[config.mk]
export PLATFORM = ihp-sg13g2
export DESIGN_NAME = dyadic_boolean_accumulator_flat
export DESIGN_NICKNAME = d
export VERILOG_FILES = /design/src/rtl/dyadic_boolean_pkg.sv /design/src/rtl/dyadic_boolean_accumulator_if.sv /design/src/rtl/Dyadic_Boolean_Operator.sv /design/src/rtl/dyadic_boolean_accumulator.sv /design/src/flat_wrapper.sv
export SDC_FILE = /design/constraint.sdc
export NUM_CORES = 1
export LEC_CHECK = 0
export BUFFER_PORTS_ARGS = -buffer_cell sg13g2_buf_1
export CAP_MARGIN = 20
export CORE_MARGIN = 20
export CORE_UTILIZATION = 51
export CTS_BUF_LIST = sg13g2_buf_2 sg13g2_buf_4 sg13g2_buf_8
export DETAILED_ROUTE_END_ITERATION = 8
export PLACE_DENSITY = 0.86
export SLEW_MARGIN = 25
export SYNTH_ARGS = -nofsm -noshare
export SYNTH_HDL_FRONTEND = slang
export SYNTH_SLANG_ARGS = --single-unit
[constraint.sdc]
create_clock -name clock -period 1.06 [get_ports clock]
set_input_delay 0.053 -clock clock [delete_from_list [all_inputs] [get_ports clock]]
set_output_delay 0.053 -clock clock [all_outputs]
set_load 0.02 [all_outputs]
[src/rtl/dyadic_boolean_pkg.sv]
// Shared definitions for the dyadic Boolean accumulator slice:
// truth-table widths, named encodings for all 16 two-input functions,
// the controller state enum and the per-bit lookup helper.
// Truth-table index is {a_bit, b_bit}, with the accumulator (a) as MSB.
package dyadic_boolean_pkg;

    localparam int DYADIC_TRUTH_TABLE_WIDTH = 4;
    localparam int DYADIC_SELECTOR_WIDTH    = 2;

    typedef logic [DYADIC_TRUTH_TABLE_WIDTH-1:0] truth_table_t;

    localparam truth_table_t TT_FALSE       = 4'b0000;
    localparam truth_table_t TT_NOR         = 4'b0001;
    localparam truth_table_t TT_NOT_A_AND_B = 4'b0010;
    localparam truth_table_t TT_NOT_A       = 4'b0011;
    localparam truth_table_t TT_A_AND_NOT_B = 4'b0100;
    localparam truth_table_t TT_NOT_B       = 4'b0101;
    localparam truth_table_t TT_XOR         = 4'b0110;
    localparam truth_table_t TT_NAND        = 4'b0111;
    localparam truth_table_t TT_AND         = 4'b1000;
    localparam truth_table_t TT_XNOR        = 4'b1001;
    localparam truth_table_t TT_B           = 4'b1010;
    localparam truth_table_t TT_NOT_A_OR_B  = 4'b1011;
    localparam truth_table_t TT_A           = 4'b1100;
    localparam truth_table_t TT_A_OR_NOT_B  = 4'b1101;
    localparam truth_table_t TT_OR          = 4'b1110;
    localparam truth_table_t TT_TRUE        = 4'b1111;

    typedef enum logic [1:0] {
        IDLE  = 2'd0,
        ACCUM = 2'd1,
        DONE  = 2'd2
    } state_t;

    // Evaluate one bit of a dyadic function by truth-table lookup.
    function automatic logic dyadic_bit(input truth_table_t tt, input logic a, input logic b);
        logic [DYADIC_SELECTOR_WIDTH-1:0] sel;
        sel = {a, b};
        return tt[sel];
    endfunction

endpackage

[src/rtl/dyadic_boolean_accumulator_if.sv]
// Stream interface for dyadic_boolean_accumulator: input beat channel,
// result channel and run-time function select. The output_count signal and
// COUNT_WIDTH parameter exist only when DYADIC_ACCUMULATOR_COUNT_EN is defined.
interface dyadic_boolean_accumulator_if
    import dyadic_boolean_pkg::*;
#(
    parameter int WORD_WIDTH = 8
`ifdef DYADIC_ACCUMULATOR_COUNT_EN
    , parameter int COUNT_WIDTH = 16
`endif
);
    truth_table_t            truth_table;
    logic [WORD_WIDTH-1:0]   init_value;
    logic                    input_valid;
    logic                    input_ready;
    logic [WORD_WIDTH-1:0]   input_data;
    logic                    input_last;
    logic                    output_valid;
    logic                    output_ready;
    logic [WORD_WIDTH-1:0]   output_data;
`ifdef DYADIC_ACCUMULATOR_COUNT_EN
    logic [COUNT_WIDTH-1:0]  output_count;
`endif

    modport master (
        output truth_table, init_value, input_valid, input_data, input_last, output_ready,
        input  input_ready, output_valid, output_data
`ifdef DYADIC_ACCUMULATOR_COUNT_EN
        , input output_count
`endif
    );

    modport slave (
        input  truth_table, init_value, input_valid, input_data, input_last, output_ready,
        output input_ready, output_valid, output_data
`ifdef DYADIC_ACCUMULATOR_COUNT_EN
        , output output_count
`endif
    );

endinterface

[src/rtl/Dyadic_Boolean_Operator.sv]
// Bitwise dyadic Boolean operator: every bit of result is the truth-table
// lookup of the matching bits of word_A and word_B. No inter-bit carry.
module Dyadic_Boolean_Operator
    import dyadic_boolean_pkg::*;
#(
    parameter int WORD_WIDTH = 8
) (
    input  logic [WORD_WIDTH-1:0] word_A,
    input  logic [WORD_WIDTH-1:0] word_B,
    input  truth_table_t          truth_table,
    output logic [WORD_WIDTH-1:0] result
);

    // Apply the same selected function independently to each bit position.
    always_comb begin
        result = '0;
        for (int i = 0; i < WORD_WIDTH; i++) begin
            result[i] = dyadic_bit(truth_table, word_A[i], word_B[i]);
        end
    end

endmodule

[src/rtl/dyadic_boolean_accumulator.sv]
// Streaming reduction unit: folds a valid/ready stream of words into one
// result using a run-time-selected dyadic Boolean function. The function and
// seed are captured on the first beat; later changes are ignored until the
// result has been handed off.
// Optional beat counter: define DYADIC_ACCUMULATOR_COUNT_EN.
module dyadic_boolean_accumulator
    import dyadic_boolean_pkg::*;
#(
    parameter int WORD_WIDTH = 8
`ifdef DYADIC_ACCUMULATOR_COUNT_EN
    , parameter int COUNT_WIDTH = 16
`endif
) (
    input  logic                         clock,
    input  logic                         clear,
    dyadic_boolean_accumulator_if.slave  bus
);

    state_t                 state_r;
    logic [WORD_WIDTH-1:0]  acc_r;
    truth_table_t           tt_r;
    logic                   out_valid_r;
`ifdef DYADIC_ACCUMULATOR_COUNT_EN
    logic [COUNT_WIDTH-1:0] count_r;
`endif

    logic [WORD_WIDTH-1:0]  word_a_s;
    truth_table_t           tt_sel_s;
    logic [WORD_WIDTH-1:0]  next_acc_s;
    logic                   input_ready_s;
    logic                   beat_s;

    // Ready is a pure function of state; held low while clear is asserted.
    assign input_ready_s = (state_r != DONE) & ~clear;
    assign beat_s        = bus.input_valid & input_ready_s;

    // First beat combines with the seed and live function; later beats use the latched ones.
    always_comb begin
        word_a_s = acc_r;
        tt_sel_s = tt_r;
        if (state_r == IDLE) begin
            word_a_s = bus.init_value;
            tt_sel_s = bus.truth_table;
        end else begin
            word_a_s = acc_r;
            tt_sel_s = tt_r;
        end
    end

    Dyadic_Boolean_Operator #(
        .WORD_WIDTH (WORD_WIDTH)
    ) u_operator (
        .word_A      (word_a_s),
        .word_B      (bus.input_data),
        .truth_table (tt_sel_s),
        .result      (next_acc_s)
    );

    // Stream controller: accumulate beats, hold the result until it is taken.
    always_ff @(posedge clock or posedge clear) begin
        if (clear) begin
            state_r     <= IDLE;
            acc_r       <= '0;
            tt_r        <= '0;
            out_valid_r <= 1'b0;
`ifdef DYADIC_ACCUMULATOR_COUNT_EN
            count_r     <= '0;
`endif
        end else begin
            case (state_r)
                IDLE: begin
                    if (beat_s) begin
                        tt_r  <= bus.truth_table;
                        acc_r <= next_acc_s;
`ifdef DYADIC_ACCUMULATOR_COUNT_EN
                        count_r <= COUNT_WIDTH'(1);
`endif
                        if (bus.input_last) begin
                            state_r     <= DONE;
                            out_valid_r <= 1'b1;
                        end else begin
                            state_r <= ACCUM;
                        end
                    end
                end
                ACCUM: begin
                    if (beat_s) begin
                        acc_r <= next_acc_s;
`ifdef DYADIC_ACCUMULATOR_COUNT_EN
                        if (count_r != '1) begin
                            count_r <= count_r + COUNT_WIDTH'(1);
                        end
`endif
                        if (bus.input_last) begin
                            state_r     <= DONE;
                            out_valid_r <= 1'b1;
                        end
                    end
                end
                DONE: begin
                    if (bus.output_ready) begin
                        state_r     <= IDLE;
                        out_valid_r <= 1'b0;
                    end
                end
                default: begin
                    state_r     <= IDLE;
                    out_valid_r <= 1'b0;
                end
            endcase
        end
    end

    assign bus.input_ready  = input_ready_s;
    assign bus.output_valid = out_valid_r;
    assign bus.output_data  = acc_r;
`ifdef DYADIC_ACCUMULATOR_COUNT_EN
    assign bus.output_count = count_r;
`endif

endmodule
[src/flat_wrapper.sv]
// flat-port wrapper written by rule: the top's interface ports become plain ports
module dyadic_boolean_accumulator_flat import dyadic_boolean_pkg::*;
#(
    parameter int WORD_WIDTH = 8

)
  (clock, clear, bus_truth_table, bus_init_value, bus_input_valid, bus_input_data, bus_input_last, bus_output_ready, bus_input_ready, bus_output_valid, bus_output_data);
  dyadic_boolean_accumulator_if #(.WORD_WIDTH(WORD_WIDTH)) bus_i ();
  input  logic clock;
  input  logic clear;
  input wire logic [$bits(bus_i.truth_table)-1:0] bus_truth_table;
  input wire logic [$bits(bus_i.init_value)-1:0] bus_init_value;
  input wire logic [$bits(bus_i.input_valid)-1:0] bus_input_valid;
  input wire logic [$bits(bus_i.input_data)-1:0] bus_input_data;
  input wire logic [$bits(bus_i.input_last)-1:0] bus_input_last;
  input wire logic [$bits(bus_i.output_ready)-1:0] bus_output_ready;
  output wire logic [$bits(bus_i.input_ready)-1:0] bus_input_ready;
  output wire logic [$bits(bus_i.output_valid)-1:0] bus_output_valid;
  output wire logic [$bits(bus_i.output_data)-1:0] bus_output_data;
  assign bus_i.truth_table = bus_truth_table;
  assign bus_i.init_value = bus_init_value;
  assign bus_i.input_valid = bus_input_valid;
  assign bus_i.input_data = bus_input_data;
  assign bus_i.input_last = bus_input_last;
  assign bus_i.output_ready = bus_output_ready;
  assign bus_input_ready = bus_i.input_ready;
  assign bus_output_valid = bus_i.output_valid;
  assign bus_output_data = bus_i.output_data;
  dyadic_boolean_accumulator #(.WORD_WIDTH(WORD_WIDTH)) u_core (.clock(clock), .clear(clear), .bus(bus_i));
endmodule
Yosys cells after proc, flatten, opt, wreduce, memory -nomap -nowiden
Index checks and enable logic that the tools add are counted.

Register bits after elaboration: 15. Latch bits: 0. Bits in writable memories: 0. Memory bits (read-only): 0. Input port bits: 25. Output and inout bits: 10. Memories: 0.

Add/sub/neg operators: 0. Multipliers: 0. Div/mod/pow operators: 0. $lt $le $gt $ge: 8. Equal/unequal tests: 9. Shift-type cells: 0. Muxes and demuxes: 28. Bitwise operators: 3. Reductions and logical operators: 6.

Operators with widths (count): 2-bit by 3-bit less-than comparator with 1-bit output (second input constant) (8); 1-bit binary-select mux with 2-bit select (8); 1-bit 2-to-1 mux (11); 2-bit 2-to-1 mux (5); 8-bit 2-to-1 mux (1); 2-bit by 1-bit inequality test with 1-bit output (second input constant) (4); 2-bit inequality test (second input constant) (3); 2-bit one-hot mux with 3 select lines (1); 4-bit 2-to-1 mux (1); 2-bit AND reduction (2); 4-bit AND reduction (1); 3-bit AND reduction (1); 1-bit bitwise AND (2); 2-bit by 1-bit == test with 1-bit output (second input constant) (1); 2-bit == test (second input constant) (1); 2-bit logical NOT (1); 1-bit one-hot mux with 2 select lines (1); 2-bit OR reduction (1); 1-bit NOT (1).

Depth between registers and ports, before layout
Word-level depth: 5. Gate-level depth with buffers: 6. Depth with buffers taken out: 4.

By module
A second synthesis with hierarchy kept.

Cell total of the unflattened synthesis: 64. Area total of the unflattened synthesis: 1633.0 um^2.

Modules (own cells, without submodules): dyadic_boolean_accumulator (instances 1, cells an instance 56, area an instance 1328.1 um^2); Dyadic_Boolean_Operator (instances 1, cells an instance 8, area an instance 304.8 um^2).

Worst setup path before layout
Ideal clock, no wire load.

Path type: register to register. Start: register u_core.state_r[0]. End: register u_core.acc_r[3] (netlist: u_core.bus.output_data[3]). Data arrival time: 0.847 ns. Setup slack: 0.075 ns. Cell stages (with the launch flop): 6. Buffers on the path: 1. Period minus slack after synthesis: 0.985 ns. Path through: dfrbpq_1 buf_8 nor2_2 mux2_2 mux2_2 a221oi_1.

Word-level cells in the longest chain between the ends: 4.

RTL lines: start: declaration (RTL line dyadic_boolean_accumulator.sv:19) `state_t state_r;`; start signal: assignment (RTL line dyadic_boolean_accumulator.sv:62) `state_r <= IDLE;`; start signal: assignment (RTL line dyadic_boolean_accumulator.sv:79) `state_r <= DONE;`; start signal: assignment (RTL line dyadic_boolean_accumulator.sv:82) `state_r <= ACCUM;`; 2-bit logical NOT / 2-bit inequality test (equally long branches) (RTL line dyadic_boolean_accumulator.sv:41, dyadic_boolean_accumulator.sv:70, dyadic_boolean_accumulator.sv:34); 4-bit 2-to-1 mux (tied with other cells) (RTL line dyadic_boolean_accumulator.sv:41) `if (state_r == IDLE) begin`; 1-bit binary-select mux with 2-bit select / 1-bit bitwise AND (equally long branches) (RTL line dyadic_boolean_pkg.sv:39, dyadic_boolean_accumulator.sv:35); 1-bit 2-to-1 mux (implied by the code) / 2-bit AND reduction (equally long branches); end signal: assignment (RTL line dyadic_boolean_accumulator.sv:74) `acc_r <= next_acc_s;`; end signal: assignment (RTL line dyadic_boolean_accumulator.sv:88) `acc_r <= next_acc_s;`; end: declaration (RTL line dyadic_boolean_accumulator.sv:20) `logic [WORD_WIDTH-1:0] acc_r;`.

Several ways; a longest one is shown, not always the timed one. The select of a mux whose other input is x is not followed. A chain may end at the register's enable or synchronous reset.

Final worst setup path
Same ends and word-level chain as after synthesis.

==> impl_metrics.ini <==
[run_status]
run_status = finished clean

[worst_hold_path]
hp-class = input port to register

[sta]
timing.fmax_mhz = 1020
worst-slew-pin-transition_ps = 218
slew_headroom_pct = 91.3
period_minus_slack_ps = 985
hold_viol = 0
worst_slack_ps = 75.0
finalSetupTns_ps = 0
fin_crit_sh_pct = 92.9
rsz0062_at_grt = no
drv_slew = 0
setup_viol = 0
drv_fanout = 0
finalClockSkew_ps = 9.18

[synth]
yosysTopAreaCell = dfrbpq_1
yosysWarningCount = 1
yosysSeqAreaShare_pct = 32.7
yosys-mux-area-fraction_pct = 17.6
synth_area_leaders = dfrbpq_1 33%, mux2_1 11%, mux2_2 7.1%
synth_area_mm2 = 0.00225
synth.distinct_cells = 21
synth_compound_area_share_pct = 17.7
synth_comb_area_leader = simple AND/OR/NAND/NOR gates
synthSimpleGateAreaFrac_pct = 22.9
syn_inst = 152
syn_avg_cell_area_um2 = 14.8
syn_nets = 177
yosysTopAreaCellShare_pct = 32.7
synthXorXnorAreaFrac_pct = 0
synth_seq_cells = 15

[die]
die_w_um = 106
ioPinCount = 35
die_h_um = 106
start_util_pct = 56.5
die_area_mm2 = 0.0113
core_mm2 = 0.00398
fp-row-count = 16
nWellTaps = 0

[final_layout]
drive_gt1_share_pct = 11.6
final_common_cell = buf_1
diodes = 0
layout_common_cells = 42 x buf_1, 17 x nand2_1, 17 x o21ai_1, 15 x dfrbpq_1
final_cells = 198
final.fill_count = 218
fin_nets = 224
area_growth_pct = 11.4

[clocking]
clock_latency_ps = 190
cts_buffers = 5
cts_sinks = 15
clockBufferDepth = 2
path_clk_slew_ps = 50
htree_levels = 2
cts_root_buffer = buf_2
cts_tree = done

[pwr]
power.leakage_nw = 105
peakVddDrop_uv = 6850
p_per_area_mw_per_mm2 = 861

[grt]
grt_pass1_wl_um = 8010
overflow = 0
grt_pass1_vias = 1291
grt_max_degree = 9
antenna_found_initial = 0
grt_usage_pct = 6.72

[critical_path]
crit_fanout = 4
crit_path_start_kind = register
worstSetupPathType = register to register
critPathCaptureType = register
crit_required_ps = 1110
crit_arrival_ps = 1030

[detailed_routing]
final_antenna_net_count = 0
routed_wl_um = 5100
wl_per_cell_um = 25.7
drt_iter0_drc = 124
vias = 1315
remaining_drc_errors = 0
viasPerCell = 6.64
dr.pass1.iters = 4

[job]
max_cap_violations = 0

[place]
gp_congestion = 0.551
post-place-ws_ps = 92.7
io_buffers = 34
dp_cells = 192
post-dp-hpwl_um = 4080
[flip-flops by register name, indices dropped and copies added, names as in the netlist]
name                     count
u_core.bus.output_valid      1
u_core.bus.output_data       8
u_core.tt_r                  4
u_core.state_r               2
[path summary, 6_finish.rpt]
path,from,to,slack [ps],cells after the start
max in group asynchronous,clear,u_core.bus.output_data[2],580,3
min reg2reg,u_core.bus.output_valid,u_core.bus.output_valid,310,2
min in group asynchronous,clear,u_core.state_r[0],280,2
min,bus_output_ready,u_core.bus.output_valid,70,4
max reg2reg,u_core.state_r[0],u_core.bus.output_data[3],80,4
max,u_core.state_r[0],u_core.bus.output_data[3],80,4
[critical path, stage by stage (launching register included)]
cell      delay [ps]
dfrbpq_1         200
nor2_2           130
mux2_2           230
mux2_2           140
a221oi_1         130
[cells by family after synthesis]
logic type | Yosys count
flops | 15
buf+inv | 17
mux | 21
compound gates | 39
simple gates | 60
[timing repair]
item                       in CTS  in global routing
gates resized for setup         0                  2
hold buffers                    0                  0
setup buffers                   0                  0
setup endpoints to repair       0                  1
[cell usage after synthesis]
cell,n
a221oi_1,8
mux2_2,8
nor2_2,1
inv_1,10
or2_1,1
a21oi_1,14
buf_8,6
nor2b_1,4
nor3_1,3
mux2_1,13
nand2_2,1
buf_2,1
nor2b_2,2
nor2_1,14
nand4_1,4
nand2b_1,8
nand2_1,17
dfrbpq_1,15
nor3_2,1
o21ai_1,17
nand3_1,4
[metrics by stage]
step                      util [%]  total power, mW  hold slack [ps]  area (µm²)
after floorplan                  -             1.73              162        2250
after global placement        61.5             1.89              252        2450
after detailed placement      61.5             1.93              257        2450
after CTS                     62.8             2.15             60.2        2500
after global routing          62.9             2.29             64.1        2500
final                         62.9             2.15             68.5        2500
[power by group]
group | internal [mW] | switching [mW]
combinational | 0.342 | 0.445
clock | 0.0960 | 0.134
sequential | 1.03 | 0.109
[metal layers]
metal   GRT usage, %  vias to the layer above  wire length [µm]  share of wire, %
Metal1             -                      642                 -                 -
Metal3          10.4                       51              2300                45
Metal5             0                        -                 0                 0
Metal4         0.264                        0               284               5.6
Metal2          17.1                      622              2510                49
[layout make-up]
class                   instances  area, µm²  area share [%]
multi-input cells             120       1310            52.2
flip-flops and latches         15        735            29.4
clock inverters                 1       5.44           0.218
clock buffers                   5       45.4            1.81
repair buffers                 47        356            14.2
inverters                      10       54.4            2.18
(Power assumes the default switching activity.)
